===== config.mk =====
export PLATFORM = ihp-sg13g2
export DESIGN_NAME = hs_fifo_slice
export DESIGN_NICKNAME = d
export VERILOG_FILES = /design/src/rtl/hs_fifo_slice.sv
export SDC_FILE = /design/constraint.sdc
export NUM_CORES = 1
export LEC_CHECK = 0
export BUFFER_PORTS_ARGS = -buffer_cell sg13g2_buf_2
export CAP_MARGIN = 20
export CELL_PAD_IN_SITES_DETAIL_PLACEMENT = 1
export CELL_PAD_IN_SITES_GLOBAL_PLACEMENT = 2
export CORE_MARGIN = 18
export CORE_UTILIZATION = 33
export DETAILED_ROUTE_END_ITERATION = 10
export PLACE_DENSITY_LB_ADDON = 0.1
export SYNTH_ARGS = -nofsm -noshare
export SYNTH_HDL_FRONTEND = slang
export SYNTH_SLANG_ARGS = --single-unit

===== constraint.sdc =====
create_clock -name clk -period 2.2 [get_ports clk]
set_clock_uncertainty 0.15 [all_clocks]
set_input_delay 0.44 -clock clk [delete_from_list [all_inputs] [get_ports clk]]
set_output_delay 0.44 -clock clk [all_outputs]
set_load 0.05 [all_outputs]

===== src/rtl/hs_fifo_slice.sv =====
// hs_fifo_slice: elastic valid/ready FIFO between a handshake master and slave.
// Define HS_FIFO_LEVEL_EN to expose the registered occupancy on the level port.
module hs_fifo_slice #(
  parameter  int DATA_W = 32,
  parameter  int DEPTH  = 4,
  localparam int AW     = $clog2(DEPTH)
) (
  input  logic              clk,
  input  logic              reset,
  input  logic              s_valid,
  input  logic [DATA_W-1:0] s_data,
  output logic              s_ready,
  output logic              m_valid,
  output logic [DATA_W-1:0] m_data,
  input  logic              m_ready
`ifdef HS_FIFO_LEVEL_EN
  ,
  output logic [AW:0]       level
`endif
);

  localparam logic [AW:0] FULL = (AW+1)'(DEPTH);

  logic [DATA_W-1:0] mem [DEPTH];
  logic [AW-1:0]     wr_ptr;
  logic [AW-1:0]     rd_ptr;
  logic [AW:0]       count;
  logic              push;
  logic              pop;

  // Ready is derived from registered occupancy only, so a full buffer never passes through.
  assign s_ready = reset && (count != FULL);
  assign m_valid = (count != '0);
  assign m_data  = m_valid ? mem[rd_ptr] : '0;

  assign push = s_valid && s_ready;
  assign pop  = m_valid && m_ready;

  always_ff @(posedge clk) begin
    if (!reset) begin
      wr_ptr <= '0;
      rd_ptr <= '0;
      count  <= '0;
    end else begin
      if (push) wr_ptr <= wr_ptr + 1'b1;
      if (pop)  rd_ptr <= rd_ptr + 1'b1;
      if (push && !pop)      count <= count + 1'b1;
      else if (pop && !push) count <= count - 1'b1;
    end
  end

  // Storage carries no reset; an empty buffer masks it from m_data.
  always_ff @(posedge clk) begin
    if (push) mem[wr_ptr] <= s_data;
  end

`ifdef HS_FIFO_LEVEL_EN
  assign level = count;
`endif

endmodule


### After elaboration in Yosys (flattened, before gate mapping)

Memory sizes are Yosys's and may differ from the RTL's. A register that Yosys moved wholly into a read port is not among the register bits.
Cells that the tools add are included.

| operators by class | value |
|---|---|
| bitwise gates (word level) | 0 |
| equal/unequal tests | 1 |
| div/mod/pow operators | 0 |
| reductions and logical operators | 9 |
| muxes and demuxes | 7 |
| shifts and indexed selects | 0 |
| multipliers | 0 |
| $add $sub $neg | 4 |
| $lt $le $gt $ge | 0 |

Operators by type and width:

| cell | count |
|---|---|
| $mux 32 | 1 |
| $mux 3 | 2 |
| $logic_and 1x1->1 | 5 |
| $add 2x1->2 const B | 2 |
| $mux 2 | 2 |
| $add 3x1->3 const B | 1 |
| $ne 3x3->1 const B | 1 |
| $reduce_bool 3->1 | 1 |
| $sub 3x1->3 const B | 1 |
| $logic_not 1->1 | 2 |
| $mux 1 | 2 |
| $reduce_bool 2->1 | 1 |

| storage, ports and cells | value |
|---|---|
| latch bits | 0 |
| ROM bits | 0 |
| logic and storage cells | 25 |
| flip-flop bits (word level) | 7 |
| memories kept | 1 |
| output and inout port bits | 34 |
| bits in writable memories | 128 |

Memories:

| name | words | bits a word | read ports | clocked after memory_dff | wr ports | line | source |
|---|---|---|---|---|---|---|---|
| mem | 4 | 32 | 1 | 1 | 1 | 24 | `logic [DATA_W-1:0] mem [DEPTH];` |

### Logic depth before layout (Yosys ltp)

Gate-level depths: netlist of run 1.

| depth | value |
|---|---|
| depth after elaboration | 7 |
| depth in mapped cells | 8 |
| gate-level depth less buffers | 4 |

### Worst setup path before layout of run 1

Ideal clock, no wire load.

| path | value |
|---|---|
| path kind | register to output |
| from | register count[1] |
| to | output port m_data[22] |
| cell stages (with the launch flop) | 6 |
| path slack | 0.561 ns |
| arrival time | 1.049 ns |
| cell sequence | dfrbpq_1 buf_16 or3_2 buf_1 buf_1 and2_1 |

| on the way | value |
|---|---|
| longest elaborated chain between the ends | 2 |

Ends and longest elaborated chain:

| item | line | source |
|---|---|---|
| start, declared | 27 | `logic [AW:0] count;` |
| start signal, assigned | 47 | `if (push && !pop) count <= count + 1'b1;` |
| start signal, assigned | 48 | `else if (pop && !push) count <= count - 1'b1;` |
| $reduce_bool 3->1 | 33 | `assign m_valid = (count != '0);` |
| via m_valid | 13 | `output logic m_valid,` |
| $mux 32 | 34 | `assign m_data = m_valid ? mem[rd_ptr] : '0;` |
| end, declared | 14 | `output logic [DATA_W-1:0] m_data,` |

The timed path passes the listed nets, and every way through them passes these cells.

==> results.yml, run 1 <==
logic_synthesis:
  synth_seq_area_share: 0.582
  synth_warnings: 1
  syn_avg_cell_area_um2: 28.1
  ys_seq_elements: 137
  synth_cell_type_count: 29
  synthCells: 411
  ys_dominant_reg_cell: "dfrbpq_1"
  synth_area_mm2: 0.0115
pwr:
  cell_internal_pwr_mw: 6.98
  ir_drop_uv: 5060
  p_comb_frac: 0.115
  p_seq_frac: 0.523
  clkPwrFrac: 0.361
  sw_frac_of_total: 0.180
  switchingPower_mw: 1.53
  p_per_area_mw_per_mm2: 583
  total_leakage_power_nw: 1300
place:
  gp_congestion: 0.471
  numPortBuffers: 69
  dp_hpwl_mm: 15.2
  place_area_mm2: 0.0130
  placedCellCount: 618
  post-place-ws_ps: 397
clock_network:
  root_buffer: "buf_8"
  clk_latency_ps: 370
  cts.sinks: 137
  cts_tree: "built"
  holdBufCountCts: 0
  cts.htree.levels: 5
  cts_buffers: 49
  cts_buffer_depth: 3
  cts.clk_slew.worst_paths_ps: 30
flow_run:
  cap_violations: 0
die:
  die_x_um: 223
  core_area_mm2: 0.0345
  start_util: 0.334
  die_h_um: 223
  rows: 49
  io_pins: 70
  taps: 0
  die-area_mm2: 0.0497
timing:
  fin_crit_sh: 0.931
  relSlewSlack: 0.871
  finalCriticalPeriod_ps: 2050
  max_freq_mhz: 488
  rsz0062_at_grt: "no"
  slew_violations: 0
  finalSetupTns_ps: 0
  setup-violations-final: 0
  hold_viol: 0
  setup_ws_ps: 152
  worstMarginPinSlew_ps: 325
  drv_fanout: 1
routing:
  wl_metal3_mm: 9.80
  route.detailed.drc: 0
  drt_iter0_markers: 111
  wl_per_cell_um: 31.2
  wirelength_mm: 21.2
  dr.max_layer_used: "Metal4"
  wl_metal4_um: 68
  avgViaCountPerCell: 5.48
  drtPass1Iterations: 3
  vias: 3717
  wl_metal2_mm: 11.3
  drtAntennaViolNets: 0
layout:
  final_cells: 678
  nFillCells: 2174
  final_cell_area_mm2: 0.0146
  syn_to_final_growth_pct: 26.6
  finish.net_count: 707
  n_antenna_cell: 0
  drive_above_1_share: 0.208
setup_path:
  startpoint_type: "flip-flop"
  critPathKind: "flip-flop to output port"
  cp_max_fo: 8
  end_kind: "output port"
  arrival_ps: 1460
  critPathRequiredTime_ps: 1610
run_status:
  violations: "fanout limit"
  status: "finished with violations"
global_route:
  grt_pass1_vias: 4435
  globalRoute.totalOverflow: 0
  grt_pass1_wl_mm: 32.5
  grt_use_total: 0.0592
  grt_max_degree: 17
  grt_antenna_before_repair: 0
min_path:
  hp-class: "primary input to flip-flop"
[cells in the mapped netlist, types with 2 or more instances]
cell type / number / area [µm²]
dfrbpq_1: 137 / 6710
mux2_1: 128 / 2320
and2_1: 34 / 308
mux4_1: 32 / 1220
buf_4: 12 / 174
buf_1: 10 / 72.6
buf_2: 6 / 54.4
inv_1: 5 / 27.2
nand3_1: 5 / 45.4
nor2_1: 5 / 36.3
o21ai_1: 5 / 45.4
buf_8: 4 / 94.3
nand2_1: 4 / 29.0
or4_1: 3 / 43.5
xnor2_1: 3 / 43.5
a21oi_1: 2 / 18.1
buf_16: 2 / 90.7
nand4_1: 2 / 21.8
nor2b_1: 2 / 18.1
[critical path, cell delays in order (launching register included)]
cell      delay (ps)
dfrbpq_1         310
buf_8            160
buf_1            220
mux4_1           190
and2_1            80
buf_2            140
[per-stage QoR]
step / utilization / total power, mW / hold slack [ps]
after floorplan: - / 5.19 / 140
after global placement: 0.377 / 5.45 / 158
after detailed placement: 0.377 / 5.47 / 159
after CTS: 0.422 / 8.58 / 115
after global routing: 0.423 / 8.84 / 109
final: 0.423 / 8.52 / 141
[per-layer routing]
layer,up-vias,GRT usage
Metal1,2031,-
Metal2,1678,0.140
Metal4,0,0
Metal3,8,0.101
Metal5,-,0
[flip-flops by register name (all words and copies together), names as in the netlist, named ones only]
signal and count:
wr_ptr 2, count 3, rd_ptr 2, mem 128
[repair_timing]
item | 4_1_cts | 5_1_grt
gates resized for setup | 1 | 0
setup buffers | 0 | 2
endpoints found under the setup margin | 1 | 8
pin swaps | 0 | 1
[final timing paths]
check        cells past startpoint             startpoint              endpoint  slack [ps]
max                              5              flip-flop             m_data[4]         150
min                              2              s_data[3]   mem[2][3]$_DFFE_PP_         140
max reg2reg                      5  count[2]$_SDFFE_PN0P_  mem[1][24]$_DFFE_PP_         500
min reg2reg                      1   mem[2][12]$_DFFE_PP_  mem[2][12]$_DFFE_PP_         160
[cell families after synthesis]
family	count (synthesis)	share of synthesized area
AOI/OAI and AO/OA	8	0.00676
xor gates and xnor gates	4	0.00503
buffers and inverters	40	0.0475
DFF	137	0.582
muxes	160	0.307
other	1	0.000629
and+or+nand+nor	61	0.0511
[power groups by stage]
stage	Combinational, mW	Clock, mW	Sequential [mW]
3_5_place_dp	0.979	0	4.49
3_3_place_gp	0.969	0	4.48
4_1_cts	0.989	3.13	4.47
6_report	0.982	3.08	4.46
2_1_floorplan	0.798	0	4.39
5_1_grt	1.07	3.25	4.52
[area by class of cell]
class                   count  area, µm²  share of cell area
flip-flops and latches    137       6710               0.460
multi-input cells         233       4270               0.292
clock buffers              49       1500               0.103
repair buffers            107       1010              0.0693
tie cells                 137        994              0.0681
inverters                   6       61.7             0.00422
clock inverters             9       49.0             0.00335
[layout by cell type (no fill, tap or decap), drive strengths merged]
cell type,instances
tiehi,137
buf,156
nand2,4
xnor2,3
or2,1
dfrbpq,137
mux2,128
nand3,5
and4,1
nor2,5
or4,3
or3,1
nand2b,1
mux4,32
nor2b,2
nand4,2
nor4,2
o21ai,5
inv,15
a21oi,2
and2,34
xor2,1
a221oi,1
Power figures use the tool's default switching activity.
==> run 2: changes to the inputs <==
--- a/config.mk
+++ b/config.mk
@@ -13,6 +13,7 @@
 export CORE_UTILIZATION = 33
 export DETAILED_ROUTE_END_ITERATION = 10
 export PLACE_DENSITY_LB_ADDON = 0.1
+export SETUP_SLACK_MARGIN = 0.3
 export SYNTH_ARGS = -nofsm -noshare
 export SYNTH_HDL_FRONTEND = slang
 export SYNTH_SLANG_ARGS = --single-unit
==> run 2 against run 1 <==
Cell count is 1.0% higher. Routed wire length rose by 0.68%. Setup slack better by 240 ps. Critical path depth did not move. Fmax increased by 13%. Combinational power rose by 5%. Sequential cell count did not move. Die area did not move. Sequential share of layout area is 0.75 points lower. Largest cell class unchanged. The flow still finishes with violations (fanout limit). Worst hold slack improved by 0.66 ps. Critical endpoint is now m_data[11]. Final area increased by 1.7%.
==> results.yml, run 2 (synthesis gave the netlist of run 1 again) <==
timing:
  setup-violations-final: 0
  max_freq_mhz: 552
  finalSetupTns_ps: 0
  relSlewSlack: 0.871
  slew_violations: 0
  finalCriticalPeriod_ps: 1810
  drv_fanout: 1
  setup_ws_ps: 390
  fin_crit_sh: 0.823
  worstMarginPinSlew_ps: 323
  rsz0062_at_grt: "yes"
  hold_viol: 0
  holdWs_ps: 142
routing:
  wl_metal2_mm: 11.4
  avgViaCountPerCell: 5.49
  wl_metal4_um: 63
  route.detailed.drc: 0
  vias: 3762
  drt_iter0_markers: 123
  wirelength_mm: 21.3
  wl_metal3_mm: 9.87
  drtPass1Iterations: 4
  wl_per_cell_um: 31.1
  dr.max_layer_used: "Metal4"
  drtAntennaViolNets: 0
min_path:
  hp-class: "primary input to flip-flop"
setup_path:
  critPathKind: "flip-flop to output port"
  cp_max_fo: 8
  startpoint_type: "flip-flop"
  arrival_ps: 1220
  end_kind: "output port"
  critPathRequiredTime_ps: 1610
clock_network:
  root_buffer: "buf_8"
  cts_tree: "built"
  holdBufCountCts: 0
  clk_latency_ps: 370
  cts_buffer_depth: 3
  cts_buffers: 49
  cts.htree.levels: 5
  cts.sinks: 137
  cts.clk_slew.worst_paths_ps: 30
die:
  die_x_um: 223
  taps: 0
  start_util: 0.334
  rows: 49
  core_area_mm2: 0.0345
  io_pins: 70
  die_h_um: 223
  die-area_mm2: 0.0497
global_route:
  grt_pass1_wl_mm: 32.7
  globalRoute.totalOverflow: 0
  grt_max_degree: 17
  grt_antenna_before_repair: 0
  grt_pass1_vias: 4455
  grt_use_total: 0.0596
pwr:
  ir_drop_uv: 5070
  switchingPower_mw: 1.54
  cell_internal_pwr_mw: 7.02
  p_comb_frac: 0.120
  p_per_area_mw_per_mm2: 576
  clkPwrFrac: 0.359
  sw_frac_of_total: 0.180
  total_leakage_power_nw: 1290
  p_seq_frac: 0.521
place:
  numPortBuffers: 69
  dp_hpwl_mm: 15.2
  gp_congestion: 0.471
  post-place-ws_ps: 397
layout:
  layout_common_cells: "tiehi, dfrbpq_1, mux2_1"
  final_common_cell: "tiehi"
  top_register: "mem"
  finish.net_count: 714
  largest_register_ffs: 128
  n_antenna_cell: 0
  syn_to_final_growth_pct: 28.8
  drive_above_1_share: 0.220
  largestRegisters: "mem x128, count x3"
run_status:
  violations: "fanout limit"
  status: "finished with violations"
flow_run:
  cap_violations: 0
==> run 2: area by class of cell <==
type	instances	area, µm²
inverters	6	61.7
repair buffers	114	1260
multi-input cells	233	4270
flip-flops and latches	137	6720
clock buffers	49	1500
tie cells	137	994
fillers	2156	19600
clock inverters	9	49.0
==> run 2: through the flow <==
step	power [mW]	utilization	instances	area [µm²]
CTS	8.60	0.426	683	14700
global route	8.88	0.431	685	14900
finish	8.56	0.431	685	14900
floorplan	5.19	-	547	12500
detailed placement	5.47	0.377	618	13000
global placement	5.45	0.377	618	13000
==> run 2: final timing paths <==
kind              depth (start not counted)                   from  slack [ps]                    to
setup / recovery                          5              flip-flop         390            m_data[11]
hold / removal                            2              s_data[3]         140   mem[2][3]$_DFFE_PP_
setup reg to reg                          6  count[2]$_SDFFE_PN0P_         540  mem[1][24]$_DFFE_PP_
hold reg to reg                           1   mem[2][12]$_DFFE_PP_         160  mem[2][12]$_DFFE_PP_
==> run 2: power by group through the flow <==
stage,registers (mW),clock network [mW],logic (mW)
4_1_cts,4.46,3.13,1.01
6_report,4.46,3.08,1.03
5_1_grt,4.51,3.25,1.11
2_1_floorplan,4.39,0,0.798
3_3_place_gp,4.48,0,0.969
3_5_place_dp,4.49,0,0.979
==> run 2: worst max-delay path, stage by stage (launching register included) <==
cell and delay, ps:
dfrbpq_2 220, buf_8 90, buf_8 100, mux4_1 230, and2_1 80, buf_2 130
==> run 2: routing by layer <==
metal	vias to the layer above	GRT usage
Metal5	-	0
Metal4	0	0
Metal3	6	0.101
Metal2	1709	0.142
Metal1	2047	-
==> run 2: timing repair <==
item                       in CTS  in global routing
gates resized for setup        16                 26
setup endpoints to repair      33                 28
setup buffers                   7                  2
cloned                          0                  0
pin swaps                       1                  1
==> run 3: changes to the inputs <==
==> constraint.sdc (replaced) <==
create_clock -name clk -period 1.6 [get_ports clk]
set_clock_uncertainty 0.15 [all_clocks]
set_input_delay 0.32 -clock clk [delete_from_list [all_inputs] [get_ports clk]]
set_output_delay 0.32 -clock clk [all_outputs]
set_load 0.05 [all_outputs]
==> run 3 against run 2 <==
The flow finishes with violations (fanout limit, setup timing). Combinational power is 76% higher. Critical path depth is 1 higher. Clock-buffer cell count stayed put. Sequential share of layout area is 6.2 points lower. Via count is 4.0% higher. Largest cell class unchanged.
==> results.yml, run 3 (synthesis gave the netlist of run 1 again) <==
routing:
  drtAntennaViolNets: 0
  wl_metal2_mm: 11.8
  route.detailed.drc: 0
  wl_metal3_mm: 9.89
  avgViaCountPerCell: 5.32
  wl_per_cell_um: 29.6
  wirelength_mm: 21.8
  drt_iter0_markers: 93
  vias: 3914
  drtPass1Iterations: 4
  wl_metal4_um: 55
die:
  io_pins: 70
  die_h_um: 223
  start_util: 0.334
  die-area_mm2: 0.0497
  rows: 49
  die_x_um: 223
  core_area_mm2: 0.0345
  taps: 0
place:
  numPortBuffers: 69
  post-place-ws_ps: 86.9
  placedCellCount: 630
  dp_hpwl_mm: 15.5
  gp_congestion: 0.489
  place_area_mm2: 0.0134
layout:
  layout_common_cells: "tiehi, dfrbpq_1, mux2_1"
  syn_to_final_growth_pct: 49.4
  final_cells: 736
  finish.net_count: 765
  n_antenna_cell: 0
  top_register: "mem"
  largestRegisters: "mem x128, count x3"
  drive_above_1_share: 0.308
  largest_register_ffs: 128
  final_common_cell: "tiehi"
  final_cell_area_mm2: 0.0172
flow_run:
  cap_violations: 0
pwr:
  finalPower_mw: 12.2
  p_per_area_mw_per_mm2: 705
  total_leakage_power_nw: 1210
  ir_drop_uv: 8680
  p_comb_frac: 0.149
  switchingPower_mw: 2.17
  sw_frac_of_total: 0.179
  clkPwrFrac: 0.348
  p_seq_frac: 0.504
  cell_internal_pwr_mw: 9.98
setup_path:
  arrival_ps: 1200
  startpoint_type: "flip-flop"
  end_kind: "output port"
  critPathKind: "flip-flop to output port"
  critPathRequiredTime_ps: 1130
  cp_max_fo: 6
  r2r_slack_ps: 210
global_route:
  grt_pass1_wl_mm: 33.5
  grt_pass1_vias: 4619
  grt_max_degree: 17
  grt_antenna_before_repair: 0
  grt_use_total: 0.0609
  globalRoute.totalOverflow: 0
clock_network:
  root_buffer: "buf_8"
  cts_tree: "built"
  cts_buffers: 49
  cts_buffer_depth: 3
  cts.sinks: 137
  cts.htree.levels: 5
  clk_latency_ps: 370
  cts.clk_slew.worst_paths_ps: 30
timing:
  rsz0062_at_grt: "yes"
  worstMarginPinSlew_ps: 180
  slew_violations: 0
  max_freq_mhz: 600
  finalCriticalPeriod_ps: 1670
  setup_ws_ps: -67.6
  drv_fanout: 1
  setup-violations-final: 33
  finalSetupTns_ps: -1820
  fin_crit_sh: 1.04
  relSlewSlack: 0.928
  hold_viol: 0
run_status:
  violations: "fanout limit, setup timing"
  status: "finished with violations"
min_path:
  hp-class: "primary input to flip-flop"
run 3: changes by cell type in the layout (fill, tap and decap cells not counted), sizes merged:
cell	previous run	this run
dlygate4sd3	0	17
buf	163	197
run 3: final cells by class:
cell class                      count  area [µm²]
Sequential cell                   137        6720
Tie cell                          137         994
Fill cell                        2041       17300
Clock buffer                       49        1500
Clock inverter                      9        49.0
Multi-Input combinational cell    233        4330
Timing Repair Buffer              165        3580
Inverter                            6        61.7
run 3: layer usage:
metal,vias to the layer above,share of wire,global-route usage
Metal5,-,0,0
Metal4,0,0.0025,0
Metal3,8,0.45,0.102
Metal2,1758,0.54,0.146
Metal1,2148,-,-
run 3: critical path, stage by stage (launching register included):
cell	delay (ps)
dfrbpq_2	190
buf_8	70
or3_2	200
buf_8	120
buf_16	80
and2_2	90
buf_8	90
run 3: worst paths after layout:
| check | start | to | cells past startpoint |
|---|---|---|---|
| min reg2reg | mem[1][22]$_DFFE_PP_ | mem[1][22]$_DFFE_PP_ | 1 |
| max | count[0]$_SDFFE_PN0P_ | m_data[23] | 6 |
| min | reset | wr_ptr[0]$_SDFFE_PN0P_ | 3 |
| max reg2reg | count[0]$_SDFFE_PN0P_ | mem[2][9]$_DFFE_PP_ | 9 |
run 3: power by group through the flow:
stage,sequential [mW],combinational (mW),clock [mW]
global route,6.20,1.93,4.47
global placement,6.14,1.40,0
CTS,6.13,1.76,4.29
floorplan,6.04,1.14,0
detailed placement,6.16,1.42,0
finish,6.13,1.81,4.22
run 3: what timing repair did:
| item | in CTS | in global routing |
|---|---|---|
| setup buffers | 25 | 6 |
| pin swaps | 7 | 9 |
| hold buffers | 11 | 6 |
| gates resized for setup | 159 | 17 |
| setup endpoints to repair | 137 | 163 |
| hold endpoints to repair | 25 | 10 |
run 3: metrics by stage:
| stage | utilization | hold WS (ps) |
|---|---|---|
| 2_1_floorplan | - | 140 |
| 3_3_place_gp | 0.389 | 152 |
| 3_5_place_dp | 0.389 | 160 |
| 4_1_cts | 0.489 | 1.20 |
| 5_1_grt | 0.499 | 0.751 |
| 6_report | 0.499 | 23.8 |
